`src/rtl/axi_wr_master.sv`:
```
// AXI4 write-channel master: issues AW/W from a command and a user data stream, generates WLAST
// from the burst length, tracks outstanding bursts and reports B responses.
module axi_wr_master #(
    parameter int unsigned AW      = 32,
    parameter int unsigned DW      = 64,
    parameter int unsigned MAX_OUT = 4
) (
    input  logic                         clk,
    input  logic                         resetn,
    input  logic [AW-1:0]                cmd_addr,
    input  logic [7:0]                   cmd_len,
    input  logic [2:0]                   cmd_size,
    input  logic [1:0]                   cmd_burst,
    input  logic                         cmd_valid,
    output logic                         cmd_ready,
    output logic                         cmd_err,
    input  logic [DW-1:0]                wdata_in,
    input  logic [DW/8-1:0]              wstrb_in,
    input  logic                         wvalid_in,
    output logic                         wready_out,
    output logic [AW-1:0]                axi_awaddr,
    output logic [7:0]                   axi_awlen,
    output logic [2:0]                   axi_awsize,
    output logic [1:0]                   axi_awburst,
    output logic                         axi_awvalid,
    input  logic                         axi_awready,
    output logic [DW-1:0]                axi_wdata,
    output logic [DW/8-1:0]              axi_wstrb,
    output logic                         axi_wlast,
    output logic                         axi_wvalid,
    input  logic                         axi_wready,
    input  logic [1:0]                   axi_bresp,
    input  logic                         axi_bvalid,
    output logic                         axi_bready,
    output logic                         resp_valid,
    output logic [1:0]                   resp_code,
    output logic [$clog2(MAX_OUT+1)-1:0] outstanding,
    output logic [7:0]                   err_count
);

    localparam int unsigned OW = $clog2(MAX_OUT + 1);
    localparam int unsigned PW = $clog2(MAX_OUT);
    localparam logic [OW-1:0] MaxOut  = OW'(MAX_OUT);
    localparam logic [2:0]    MaxSize = 3'($clog2(DW / 8));

    logic          cmd_hs, cmd_illegal, cmd_push, wrap_len_ok;
    logic          user_hs, last_beat, b_hs;
    logic [7:0]    len_mem [MAX_OUT];
    logic [PW-1:0] wr_ptr_q, rd_ptr_q;
    logic [OW-1:0] fifo_cnt_q;
    logic [7:0]    beat_cnt_q;
    logic [7:0]    head_len;

    // Gated by resetn so cmd_ready reads 0 while reset is held.
    assign cmd_ready   = resetn && !axi_awvalid && (outstanding < MaxOut);
    assign cmd_hs      = cmd_valid && cmd_ready;
    assign wrap_len_ok = (cmd_len == 8'd1) || (cmd_len == 8'd3) || (cmd_len == 8'd7) ||
                         (cmd_len == 8'd15);
    assign cmd_illegal = (cmd_burst == 2'd3) || (cmd_size > MaxSize) ||
                         ((cmd_burst == 2'd2) && !wrap_len_ok);
    assign cmd_push    = cmd_hs && !cmd_illegal;

    assign head_len    = len_mem[rd_ptr_q];
    assign wready_out  = (fifo_cnt_q != '0) && (!axi_wvalid || axi_wready);
    assign user_hs     = wvalid_in && wready_out;
    assign last_beat   = (beat_cnt_q == head_len);

    assign axi_bready  = (outstanding != '0);
    assign b_hs        = axi_bvalid && axi_bready;

    // Length storage is not reset; the pointers and count define its contents.
    always_ff @(posedge clk) begin
        if (cmd_push) len_mem[wr_ptr_q] <= cmd_len;
    end

    always_ff @(posedge clk or negedge resetn) begin
        if (!resetn) begin
            cmd_err     <= 1'b0;
            axi_awaddr  <= '0;
            axi_awlen   <= '0;
            axi_awsize  <= '0;
            axi_awburst <= '0;
            axi_awvalid <= 1'b0;
            axi_wdata   <= '0;
            axi_wstrb   <= '0;
            axi_wlast   <= 1'b0;
            axi_wvalid  <= 1'b0;
            resp_valid  <= 1'b0;
            resp_code   <= '0;
            outstanding <= '0;
            err_count   <= '0;
            wr_ptr_q    <= '0;
            rd_ptr_q    <= '0;
            fifo_cnt_q  <= '0;
            beat_cnt_q  <= '0;
        end else begin
            cmd_err <= cmd_hs && cmd_illegal;

            if (cmd_push) begin
                axi_awaddr  <= cmd_addr;
                axi_awlen   <= cmd_len;
                axi_awsize  <= cmd_size;
                axi_awburst <= cmd_burst;
                axi_awvalid <= 1'b1;
            end else if (axi_awvalid && axi_awready) begin
                axi_awaddr  <= '0;
                axi_awlen   <= '0;
                axi_awsize  <= '0;
                axi_awburst <= '0;
                axi_awvalid <= 1'b0;
            end

            if (user_hs) begin
                axi_wdata  <= wdata_in;
                axi_wstrb  <= wstrb_in;
                axi_wvalid <= 1'b1;
                axi_wlast  <= last_beat;
                beat_cnt_q <= last_beat ? 8'd0 : beat_cnt_q + 8'd1;
            end else if (axi_wready) begin
                axi_wvalid <= 1'b0;
                axi_wlast  <= 1'b0;
            end

            if (cmd_push) wr_ptr_q <= wr_ptr_q + PW'(1);
            if (user_hs && last_beat) rd_ptr_q <= rd_ptr_q + PW'(1);
            if (cmd_push && !(user_hs && last_beat)) begin
                fifo_cnt_q <= fifo_cnt_q + OW'(1);
            end else if (!cmd_push && user_hs && last_beat) begin
                fifo_cnt_q <= fifo_cnt_q - OW'(1);
            end

            if (cmd_push && !b_hs) begin
                outstanding <= outstanding + OW'(1);
            end else if (!cmd_push && b_hs) begin
                outstanding <= outstanding - OW'(1);
            end

            resp_valid <= b_hs;
            if (b_hs) resp_code <= axi_bresp;
            if (b_hs && axi_bresp[1] && (err_count != 8'hFF)) begin
                err_count <= err_count + 8'd1;
            end
        end
    end

endmodule

```
`config.mk`:
```
export PLATFORM = ihp-sg13g2
export DESIGN_NAME = axi_wr_master
export DESIGN_NICKNAME = d
export VERILOG_FILES = /design/src/rtl/axi_wr_master.sv
export SDC_FILE = /design/constraint.sdc
export NUM_CORES = 1
export LEC_CHECK = 0
export BUFFER_PORTS_ARGS = -buffer_cell sg13g2_buf_1
export CAP_MARGIN = 25
export CORE_ASPECT_RATIO = 2
export CORE_MARGIN = 25
export CORE_UTILIZATION = 51
export DETAILED_ROUTE_END_ITERATION = 6
export HOLD_SLACK_MARGIN = 0.03
export PLACE_DENSITY_LB_ADDON = 0.25
export SYNTH_ARGS = -nofsm -noshare
export SYNTH_HDL_FRONTEND = slang
export SYNTH_SLANG_ARGS = --single-unit
```
`constraint.sdc`:
```
create_clock -name clk -period 1.73 [get_ports clk]
set_input_delay 0.4325 -clock clk [delete_from_list [all_inputs] [get_ports clk]]
set_output_delay 0.4325 -clock clk [all_outputs]
set_load 0.03 [all_outputs]
```
==> impl_results.md, run 1 <==
- # rows: 60
- Synth area leaders: sg13g2_dfrbpq_1, sg13g2_mux2_1, sg13g2_a22oi_1, sg13g2_xnor2_1, sg13g2_inv_1
- Num CTS Buffers: 49
- Core Area: 26000 sq um
- Status: finished with violations
- Die outline area: 46500 sq um
- Number of setup violations in the final report: 0
- Number of violations reported at the end of detailed-routing iteration 0: 263
- Portion of total power attributed to the clock network: 23.7%
- Latest clock arrival within the worst-skew pair: between 300 and 400 ps
- TritonCTS sink count: 181
- H-Tree Depth: 5
- Tightest Pin Transition: 239 ps
- Drt first pass iters: 4
- CP Class: reg2reg
- Power density of the placed cells: 974 nW/um^2
- Max-cap violation count: 0
- Finished layout cell area: 17600 sq um
- Critical Path RT: 1960 ps
- Number of failing hold endpoints at the final stage: 0
- N_diodes: 0
- Data arrival time of the critical path: 1800 ps
- Violations in the final reports: max-fanout violations
- Ratio of cells with drive above 1 in the final layout: under 10%
- Peak supply drop: 10300 uV
- Final critical delay including setup and external delays: 1570 ps
- Synth top area share: 65.3%
- Global-route wire length before repair: between 40000 and 50000 um
- Sequential fraction of the synthesis area: 65.3%
- Horiz. Die Dim: about 170 um
- Number of synthesized register bits: 181
- Post-Syn Area: 13600 sq um
- Root Buffer: sg13g2_buf_8
- Net Switching: approximately 4.5 mW
- Wire length on Metal2: 14900 um
- Most frequent cells in the layout: sg13g2_buf_1, sg13g2_dfrbpq_1, sg13g2_mux2_1
- Number of ports placed on the die boundary: 264
- Peak Freq: 636 MHz
- Switching part of the total power: 26.5%
- Pins Over Slew Limit: 0
- Mean cell area of the mapped netlist: 25.0 sq um
- Final core area utilization: 67.7%
- Rel. slew slack: 90.5%
- Cell taking the most area after synthesis: sg13g2_dfrbpq_1
- Maximum number of pins on one net before global-route repair: 17
- Placed inst area: 16000 sq um
- Worst setup slack for register-to-register paths: ~160 ps
- Initial core utilization: a little over half
- Logic pwr share: 24.9%
- Number of buffers added on ports: 262
- Internal power: around 13 mW
- Number of buffers on the longest clock path: 3
- Commonest non-fill, non-tap cell in the layout: sg13g2_buf_1
- DRC violation count after routing: 0
- Total number of vias: around 5400
- Hold/Removal Path Class: in2reg
- Total gr overflow: 0
- Final period utilization: 91.0%
- Pins over their fanout limit: 1
- Number of global-route vias before repair: slightly below 6000
- Tap cells: 0
- Post-CTS setup buffers: 0
- Last weighted congestion value of the routability-driven placer: 0.605
- Metal3 wire len: 15500 um
- Routed length per instance: 32.6 um
- Routed length on Metal4: 356 um
- Maximum net fanout on the critical path: 5
- TritonCTS clock tree: done
- Die Y: ~280 um
- Routed WL: 30800 um
- Lkg Pwr: 665 nW
- Number of filler instances in the final layout: between 1000 and 1500
- Final worst clock skew: 9.15 ps
- Startpoint type of the worst setup path: register
- Cell count after synthesis: 544
- Sequential power share: between 50% and 60%
- Number of nets with antenna violations after routing: 0
- Unrepaired setup endpoints after global routing: no
- Per-cell via count in the routed design: 5.71
- Ys Warns: 1
- Clock-pin slew reported for the worst setup and hold paths after clock tree synthesis: 30 ps
- Aggregate global-route resource usage: between 8 and 9%
- Initial antenna violation count: 0
- Area growth syn-to-layout: 29.6%
- Worst setup EP type: register
- Count of distinct cell types in the synthesized netlist: 33
- Count of nets after finishing: around 1100
- Half-perimeter wire length after placement: 25200 um
==> metrics by stage <==
stage          setup WS [ps]  TNS (ps)  hold slack, ps  cells  power [mW]
2_1_floorplan            189         0             254    575        11.6
3_3_place_gp           -56.9      -529             265    886        13.0
3_5_place_dp           -83.6     -2410             269    886        13.1
4_1_cts                  116         0             200    946        17.3
5_1_grt                 24.9         0             205    946        17.8
6_report                 156         0             230    946        17.1
==> registers in the layout (all words and copies together), names as in the netlist, 3 cells and up <==
register	cells
err_count	8
outstanding	3
fifo_cnt_q	3
axi_awlen	8
axi_wstrb	8
len_mem	32
axi_awaddr	32
axi_wdata	64
beat_cnt_q	8
==> metal layers <==
metal,track usage [%],vias to the layer above,part of all wire [%]
Metal1,-,2789,-
Metal2,20.3,2538,48
Metal3,15.1,72,50
Metal4,0.0566,0,1.2
Metal5,0,-,0
==> path summary, 6_finish.rpt <==
path | cells after the start | end | start
worst max-delay path | 7 | fifo_cnt_q[2]$_DFFE_PN0P_ | rd_ptr_q[0]$_DFFE_PN0P_
worst min-delay path | 3 | cmd_err$_DFF_PN0_ | cmd_valid
worst max register to register | 7 | fifo_cnt_q[2]$_DFFE_PN0P_ | rd_ptr_q[0]$_DFFE_PN0P_
worst min register to register | 1 | err_count[5]$_DFFE_PN0P_ | err_count[5]$_DFFE_PN0P_
max in group asynchronous | 5 | axi_awlen[4]$_DFFE_PN0P_ | resetn
min in group asynchronous | 3 | axi_wdata[61]$_DFFE_PN0P_ | resetn
==> timing repair <==
action	4_1_cts	5_1_grt
hold buffers	0	0
endpoints found under the hold margin	0	0
resized for setup	0	2
setup endpoints to repair	0	3
==> cell usage after synthesis <==
cell type	count
sg13g2_mux2_1	111
sg13g2_buf_4	8
sg13g2_and3_1	4
sg13g2_mux4_1	6
sg13g2_inv_1	52
sg13g2_a21oi_1	5
sg13g2_a22oi_1	45
sg13g2_buf_1	8
sg13g2_nand2b_1	6
sg13g2_nand3_1	9
sg13g2_or3_1	2
sg13g2_nand2_2	1
sg13g2_buf_8	8
sg13g2_nand4_1	3
sg13g2_xnor2_1	25
sg13g2_nand3b_1	3
sg13g2_dfrbpq_1	181
sg13g2_or2_1	3
sg13g2_o21ai_1	5
sg13g2_nor2b_1	6
sg13g2_nor3_2	1
sg13g2_nand2_1	11
sg13g2_inv_2	1
sg13g2_tielo	1
sg13g2_a21o_1	1
sg13g2_xor2_1	10
sg13g2_and2_1	2
sg13g2_nor3_1	3
sg13g2_tiehi	1
sg13g2_nor2_1	12
sg13g2_nor2b_2	1
sg13g2_buf_2	7
sg13g2_and4_1	2
==> kinds of logic (layout without fill, tap and decap cells) <==
group | Yosys count | count (layout) | share of synthesized area, %
flip-flops | 181 | 181 | 65.3
multiplexers | 117 | 117 | 16.5
AO/OA/AOI/OAI | 56 | 56 | 4.35
XOR/XNOR | 35 | 35 | 3.74
other | 2 | 33 | 0.107
buffers and inverters | 84 | 455 | 5.28
AND/OR/NAND/NOR | 69 | 69 | 4.75
==> area by class of cell <==
class | instances | area [sq um] | area share (%)
Clock inverter | 11 | 59.9 | 0.340
Timing Repair Buffer | 342 | 2660 | 15.1
Clock buffer | 49 | 1500 | 8.54
Inverter | 53 | 290 | 1.65
Tie cell | 33 | 240 | 1.36
Multi-Input combinational cell | 277 | 3990 | 22.7
Sequential cell | 181 | 8870 | 50.4
==> power by group through the flow <==
| stage | registers (mW) | clock network (mW) | logic, mW |
|---|---|---|---|
| after floorplan | 9.90 | 0 | 1.72 |
| after global placement | 8.78 | 0 | 4.22 |
| after detailed placement | 8.85 | 0 | 4.30 |
| after CTS | 8.81 | 4.12 | 4.33 |
| after global routing | 8.94 | 4.32 | 4.58 |
| final | 8.80 | 4.07 | 4.27 |
==> critical path, cell delays in order, from the launching register on <==
cell	delay (ps)
sg13g2_dfrbpq_1	180
sg13g2_buf_1	200
sg13g2_mux4_1	290
sg13g2_xnor2_1	120
sg13g2_nand3_1	130
sg13g2_or3_1	250
sg13g2_mux2_1	170
sg13g2_xor2_1	110
Note: power is estimated with default switching activity, not from simulation.
==> inputs of run 2 (changes only) <==
--- a/config.mk
+++ b/config.mk
@@ -7,9 +7,11 @@
 export LEC_CHECK = 0
 export BUFFER_PORTS_ARGS = -buffer_cell sg13g2_buf_1
 export CAP_MARGIN = 25
+export CELL_PAD_IN_SITES_DETAIL_PLACEMENT = 1
+export CELL_PAD_IN_SITES_GLOBAL_PLACEMENT = 1
 export CORE_ASPECT_RATIO = 2
 export CORE_MARGIN = 25
-export CORE_UTILIZATION = 51
+export CORE_UTILIZATION = 42
 export DETAILED_ROUTE_END_ITERATION = 6
 export HOLD_SLACK_MARGIN = 0.03
 export PLACE_DENSITY_LB_ADDON = 0.25
==> impl_results.md, run 2 (same netlist as run 1, synthesis figures left out) <==
- Number of failing hold endpoints at the final stage: 0 (unchanged)
- Max reg flops: 64 (unchanged)
- Maximum number of pins on one net before global-route repair: 17 (unchanged)
- Total gr overflow: 0 (unchanged)
- Multi-input logic area: 3990 sq um (unchanged)
- Worst setup slack for register-to-register paths: 150 ps (was 160 ps)
- Count of nets after finishing: 1068 (was 1063)
- Number of setup violations in the final report: 0 (unchanged)
- Area growth syn-to-layout: 29.8% (was 29.6%)
- Finished layout cell area: 17600 sq um (about the same)
- Data arrival time of the critical path: 1810 ps (was 1800 ps)
- Start of the worst register-to-register path: rd_ptr_q[1]$_DFFE_PN0P_ (was rd_ptr_q[0]$_DFFE_PN0P_)
- Initial antenna violation count: 0 (unchanged)
- Ratio of cells with drive above 1 in the final layout: 8.20% (was 8.35%)
- Final critical delay including setup and external delays: 1580 ps (was 1570 ps)
- Half-perimeter wire length after placement: 27200 um (was 25200 um)
- H-Tree Depth: 5 (unchanged)
- Launching element of the worst setup path: rd_ptr_q[1]$_DFFE_PN0P_ (was rd_ptr_q[0]$_DFFE_PN0P_)
- Tightest Pin Transition: 247 ps (was 239 ps)
- Initial core utilization: 43.0% (was 52.2%)
- Power Total: 17.2 mW (was 17.1 mW)
- Worst Reg-to-Reg Cells: 8 (was 7)
- Biggest register: axi_wdata (unchanged)
- Final period utilization: 91.1% (was 91.0%)
- Violations in the final reports: max-fanout violations (unchanged)
- Pins Over Slew Limit: 0 (unchanged)
- Lkg Pwr: 917 nW (was 665 nW)
- Logic pwr share: 25.0% (was 24.9%)
- Metal2 capacity usage during global routing: 19.2% (was 20.3%)
- Number of violations reported at the end of detailed-routing iteration 0: 246 (was 263)
- Final worst clock skew: 10.3 ps (was 9.15 ps)
- Number of filler instances in the final layout: 1935 (was 1137)
- Switching part of the total power: 26.8% (was 26.5%)
- Aggregate global-route resource usage: 8.10% (was 8.76%)
- # rows: 66 (was 60)
- Metal3 capacity usage during global routing: 13.7% (was 15.1%)
- Die outline area: 53900 sq um (was 46500 sq um)
- Max-cap violation count: 0 (unchanged)
- Pins over their fanout limit: 1 (unchanged)
- Tap cells: 0 (unchanged)
- Storage cell area: 8870 sq um (about the same)
- N_diodes: 0 (unchanged)
- Number of resized instances in the post-cts repair step: 0 (unchanged)
- Clock-pin slew reported for the worst setup and hold paths after clock tree synthesis: 30 ps (about the same)
- Endpoint of the most critical register-to-register path: fifo_cnt_q[1]$_DFFE_PN0P_ (was fifo_cnt_q[2]$_DFFE_PN0P_)
- Quantity of hold-fixing buffers added after cts: 0 (unchanged)
- Status: finished with violations (unchanged)
- Per-cell via count in the routed design: 5.64 (was 5.71)
- Summed negative setup slack over all endpoints: 0 ps (unchanged)
- Commonest non-fill, non-tap cell in the layout: sg13g2_buf_1 (unchanged)
- Largest registers in the final layout: axi_wdata: 64 flops, axi_awaddr: 32 flops, len_mem: 32 flops (unchanged)
- Startpoint type of the worst setup path: register (unchanged)
- Crit path capture: fifo_cnt_q[1]$_DFFE_PN0P_ (was fifo_cnt_q[2]$_DFFE_PN0P_)
- Horiz. Die Dim: 177 um (was 165 um)
- Num CTS Buffers: 49 (unchanged)
- Power density of the placed cells: 977 nW/um^2 (was 974 nW/um^2)
- TritonCTS sink count: 181 (unchanged)
- Peak supply drop: 19000 uV (was 10300 uV)
- Total number of vias: 5363 (was 5399)
- Number of global-route vias before repair: 6045 (was 5911)
- Global-route wire length before repair: 48200 um (was 45100 um)
- Internal power: 12.6 mW (about the same)
- Hold/Removal Path Class: in2reg (unchanged)
- Drt first pass iters: 4 (unchanged)
- Sequential power share: 51.1% (was 51.3%)
- Routed WL: 32700 um (was 30800 um)
- Number of ports placed on the die boundary: 264 (unchanged)
- Final core area utilization: 55.8% (was 67.7%)
- Portion of total power attributed to the clock network: 23.9% (was 23.7%)
- Maximum net fanout on the critical path: 8 (was 5)
- Peak Freq: 635 MHz (was 636 MHz)
- Die Y: 304 um (was 281 um)
- Critical Path RT: 1960 ps (about the same)
- Last weighted congestion value of the routability-driven placer: 0.641 (was 0.605)
- Fraction of Metal4 tracks used by global routing: 0.0245% (was 0.0566%)
- Rel. slew slack: 90.1% (was 90.5%)
- Unrepaired setup endpoints after global routing: no (unchanged)
- Post-CTS setup buffers: 0 (unchanged)
- Routed length per instance: 34.4 um (was 32.6 um)
- Placed inst area: 16100 sq um (was 16000 sq um)
- Net Switching: 4.62 mW (was 4.55 mW)
- CP Class: reg2reg (unchanged)
- TritonCTS clock tree: done (unchanged)
- Number of buffers on the longest clock path: 3 (unchanged)
- Worst setup EP type: register (unchanged)
- Latest clock arrival within the worst-skew pair: 370 ps (about the same)
- Number of buffers added on ports: 262 (unchanged)
- Core Area: 31600 sq um (was 26000 sq um)
- Most frequent cells in the layout: sg13g2_buf_1, sg13g2_dfrbpq_1, sg13g2_mux2_1 (unchanged)
- DRC violation count after routing: 0 (unchanged)
- Most crowded layer after global routing: Metal2 (unchanged)
- Root Buffer: sg13g2_buf_8 (unchanged)
- Cell total after placement: 891 (was 886)
- Final cell count without fillers: 951 (was 946)
- Number of nets with antenna violations after routing: 0 (unchanged)
-- run 2: how the worst min path moves through the flow --
stage | start | to | slack [ps] | cells past startpoint
after floorplan | fifo_cnt_q[2]$_DFFE_PN0P_ | fifo_cnt_q[2]$_DFFE_PN0P_ | 250 | 1
after global placement | fifo_cnt_q[2]$_DFFE_PN0P_ | fifo_cnt_q[2]$_DFFE_PN0P_ | 270 | 1
after detailed placement | fifo_cnt_q[2]$_DFFE_PN0P_ | fifo_cnt_q[2]$_DFFE_PN0P_ | 270 | 1
after CTS | axi_awready | axi_awvalid$_DFFE_PN0P_ | 200 | 2
after global routing | wdata_in[14] | axi_wdata[14]$_DFFE_PN0P_ | 220 | 2
final | cmd_valid | cmd_err$_DFF_PN0_ | 230 | 3
-- run 2: critical path: stages (launching register included) --
cell and delay [ps]:
sg13g2_dfrbpq_1 210, sg13g2_buf_2 180, sg13g2_mux2_1 200, sg13g2_xnor2_1 100, sg13g2_nand3b_1 150, sg13g2_and2_1 110
sg13g2_or3_1 230, sg13g2_mux2_1 170, sg13g2_xnor2_1 90
-- run 2: per-layer routing --
layer | wire, um | vias up | share of wire [%]
Metal4 | 488 | 0 | 1.5
Metal1 | - | 2793 | -
Metal5 | 0 | - | 0
Metal2 | 16100 | 2506 | 49
Metal3 | 16000 | 64 | 49
-- run 2: area by class of cell --
class | count | share of cell area (%)
sequential | 181 | 50.3
multi-input combinational | 277 | 22.6
timing repair buffer | 347 | 15.3
clock buffer | 49 | 8.53
inverter | 53 | 1.65
tie | 33 | 1.36
clock inverter | 11 | 0.339
-- run 2: power by group through the flow --
stage	Sequential [mW]	Clock [mW]	Combinational [mW]
floorplan	9.90	0	1.72
global placement	8.79	0	4.27
detailed placement	8.87	0	4.37
CTS	8.83	4.17	4.39
global route	8.96	4.37	4.64
finish	8.81	4.12	4.32
-- run 2: through the flow --
| step | setup slack [ps] | hold slack, ps |
|---|---|---|
| 6_report | 155 | 235 |
| 2_1_floorplan | 189 | 254 |
| 4_1_cts | 143 | 203 |
| 5_1_grt | 20.3 | 216 |
| 3_3_place_gp | -38.4 | 266 |
| 3_5_place_dp | -80.4 | 268 |
==> inputs of run 3 (changes only) <==
--- a/config.mk
+++ b/config.mk
@@ -9,7 +9,6 @@
 export CAP_MARGIN = 25
 export CELL_PAD_IN_SITES_DETAIL_PLACEMENT = 1
 export CELL_PAD_IN_SITES_GLOBAL_PLACEMENT = 1
-export CORE_ASPECT_RATIO = 2
 export CORE_MARGIN = 25
 export CORE_UTILIZATION = 42
 export DETAILED_ROUTE_END_ITERATION = 6
==> impl_results.md, run 3 (same netlist as run 1, synthesis figures left out) <==
- Metal3 wire len: 16100 um (was 16000 um)
- TritonCTS clock tree: done (unchanged)
- Rel. slew slack: 90.5% (was 90.1%)
- Tap cells: 0 (unchanged)
- Pins Over Slew Limit: 0 (unchanged)
- Maximum net fanout on the critical path: 8 (unchanged)
- Number of ports placed on the die boundary: 264 (unchanged)
- Number of failing hold endpoints at the final stage: 0 (unchanged)
- Wire length on Metal2: 15800 um (was 16100 um)
- Placed inst area: 16100 sq um (about the same)
- Violations in the final reports: max-fanout violations (unchanged)
- Worst Reg-to-Reg Cells: 8 (unchanged)
- Data arrival time of the critical path: 1730 ps (was 1810 ps)
- Aggregate global-route resource usage: 8.03% (was 8.10%)
- Initial antenna violation count: 0 (unchanged)
- Routed length per instance: 33.9 um (was 34.4 um)
- Half-perimeter wire length after placement: 26700 um (was 27200 um)
- Total gr overflow: 0 (unchanged)
- Core Area: 31800 sq um (was 31600 sq um)
- Uppermost routed layer: Metal4 (unchanged)
- Switching part of the total power: 26.6% (was 26.8%)
- Finished layout cell area: 17600 sq um (about the same)
- Pins over their fanout limit: 1 (unchanged)
- Max reg flops: 64 (unchanged)
- Quantity of hold-fixing buffers added after cts: 0 (unchanged)
- Number of violations reported at the end of detailed-routing iteration 0: 169 (was 246)
- Final period utilization: 85.8% (was 91.1%)
- Max-cap violation count: 0 (unchanged)
- Tightest Pin Transition: 238 ps (was 247 ps)
- Die outline area: 52800 sq um (was 53900 sq um)
- Power Total: 17.2 mW (about the same)
- Critical Path RT: 1970 ps (was 1960 ps)
- Peak supply drop: 9420 uV (was 19000 uV)
- Most frequent cells in the layout: sg13g2_buf_1, sg13g2_dfrbpq_1, sg13g2_mux2_1 (unchanged)
- Final worst clock skew: 4.62 ps (was 10.3 ps)
- Net Switching: 4.58 mW (was 4.62 mW)
- Num CTS Buffers: 49 (unchanged)
- Last weighted congestion value of the routability-driven placer: 0.601 (was 0.641)
- CP max-delay cell: sg13g2_mux4_1 (was sg13g2_or3_1)
- Logic depth of the worst path, buffers included: 8 (unchanged)
- N_diodes: 0 (unchanged)
- Lkg Pwr: 925 nW (was 917 nW)
- Die Y: 230 um (was 304 um)
- Horiz. Die Dim: 230 um (was 177 um)
- Number of global-route vias before repair: 6037 (was 6045)
- Series of cell instances along the critical path: buf_4 -> mux4_1 -> xnor2_1 -> nand4_1 -> a21oi_1 -> nor2b_1 -> buf_1 -> nor2_1 (was buf_2 -> mux2_1 -> xnor2_1 -> nand3b_1 -> and2_1 -> or3_1 -> mux2_1 -> xnor2_1)
- Maximum number of pins on one net before global-route repair: 17 (unchanged)
- Sequential power share: 51.1% (about the same)
- Number of setup violations in the final report: 0 (unchanged)
- # rows: 47 (was 66)
- Final critical delay including setup and external delays: 1480 ps (was 1580 ps)
- CP Class: reg2reg (unchanged)
- Biggest register: axi_wdata (unchanged)
- Ratio of cells with drive above 1 in the final layout: 8.22% (was 8.20%)
- Drt first pass iters: 4 (unchanged)
- DRC violation count after routing: 0 (unchanged)
- Commonest non-fill, non-tap cell in the layout: sg13g2_buf_1 (unchanged)
- Startpoint type of the worst setup path: register (unchanged)
- Sum of buffers and inverters on the critical path: 2 (was 1)
- Worst setup EP type: register (unchanged)
- Per-cell via count in the routed design: 5.59 (was 5.64)
- Power density of the placed cells: 976 nW/um^2 (was 977 nW/um^2)
- Root Buffer: sg13g2_buf_8 (unchanged)
- Global-route wire length before repair: 47400 um (was 48200 um)
- Number of nets with antenna violations after routing: 0 (unchanged)
- Total number of vias: 5305 (was 5363)
- H-Tree Depth: 5 (unchanged)
- Unrepaired setup endpoints after global routing: no (unchanged)
- Portion of total power attributed to the clock network: 23.7% (was 23.9%)
- Number of buffers added on ports: 262 (unchanged)
- Logic pwr share: 25.1% (was 25.0%)
- Peak Freq: 674 MHz (was 635 MHz)
- Hold/Removal Path Class: in2reg (unchanged)
- Routed WL: 32200 um (was 32700 um)
- Status: finished with violations (unchanged)
- Number of resized instances in the post-cts repair step: 0 (unchanged)
- Critical path's largest stage delay: 280 ps (was 230 ps)
- Latest clock arrival within the worst-skew pair: 370 ps (about the same)
- TritonCTS sink count: 181 (unchanged)
- Routed length on Metal4: 314 um (was 488 um)
- Worst hold stages: 3 (unchanged)
- Largest registers in the final layout: axi_wdata: 64 flops, axi_awaddr: 32 flops, len_mem: 32 flops (unchanged)
- Initial core utilization: 42.7% (was 43.0%)
- Delay-heaviest family, CP: simple AND/OR/NAND/NOR gates (unchanged)
- Clock-pin slew reported for the worst setup and hold paths after clock tree synthesis: 30 ps (about the same)
- Internal power: 12.6 mW (about the same)
- Final core area utilization: 55.4% (was 55.8%)
- Count of nets after finishing: 1066 (was 1068)
- Post-CTS setup buffers: 0 (unchanged)
- Number of buffers on the longest clock path: 3 (unchanged)
- Area growth syn-to-layout: 29.8% (about the same)
run 3: cell count changes in the layout (fill, tap and decap cells not counted):
cell | before | now
sg13g2_buf_2 | 13 | 10
sg13g2_buf_1 | 322 | 320
sg13g2_buf_8 | 40 | 39
sg13g2_buf_4 | 5 | 9
run 3: power by group through the flow:
| stage | sequential (mW) | clock [mW] | combinational [mW] |
|---|---|---|---|
| floorplan | 9.90 | 0 | 1.72 |
| CTS | 8.82 | 4.15 | 4.40 |
| global placement | 8.77 | 0 | 4.28 |
| finish | 8.80 | 4.08 | 4.32 |
| global route | 8.97 | 4.33 | 4.65 |
| detailed placement | 8.86 | 0 | 4.38 |
run 3: cell type report:
type / instances / area [sq um]
clock buffers: 49 / 1500
repair buffers: 345 / 2690
flip-flops and latches: 181 / 8870
fillers: 1967 / 14200
multi-input cells: 277 / 3990
clock inverters: 11 / 59.9
inverters: 53 / 290
tie cells: 33 / 240
run 3: worst paths after layout:
path / start / end / slack (ps)
worst min-delay path: cmd_valid / cmd_err$_DFF_PN0_ / 220
worst min register to register: fifo_cnt_q[2]$_DFFE_PN0P_ / fifo_cnt_q[2]$_DFFE_PN0P_ / 280
min in group asynchronous: resetn / axi_awaddr[16]$_DFFE_PN0P_ / 450
worst max register to register: rd_ptr_q[0]$_DFFE_PN0P_ / beat_cnt_q[6]$_DFFE_PN0P_ / 250
max in group asynchronous: resetn / beat_cnt_q[5]$_DFFE_PN0P_ / 500
worst max-delay path: rd_ptr_q[0]$_DFFE_PN0P_ / beat_cnt_q[6]$_DFFE_PN0P_ / 250
run 3: tightest hold or removal path, delay by kind of cell:
kind / cells / cell delay (ps)
buf+inv: 1 / 60
compound gates: 1 / 30
simple gates: 1 / 30
run 3: through the flow:
step / cells / setup TNS (ps) / hold slack, ps / setup WS [ps]
2_1_floorplan: 575 / 0 / 254 / 189
3_3_place_gp: 889 / -115 / 265 / -55.7
3_5_place_dp: 889 / -1170 / 275 / -62.0
4_1_cts: 949 / 0 / 207 / 219
5_1_grt: 949 / 0 / 215 / 95.4
6_report: 949 / 0 / 225 / 246
run 3: routing by layer:
| layer | up-vias | track usage, % |
|---|---|---|
| Metal5 | - | 0 |
| Metal4 | 0 | 0.0168 |
| Metal3 | 45 | 13.9 |
| Metal2 | 2470 | 18.6 |
| Metal1 | 2790 | - |
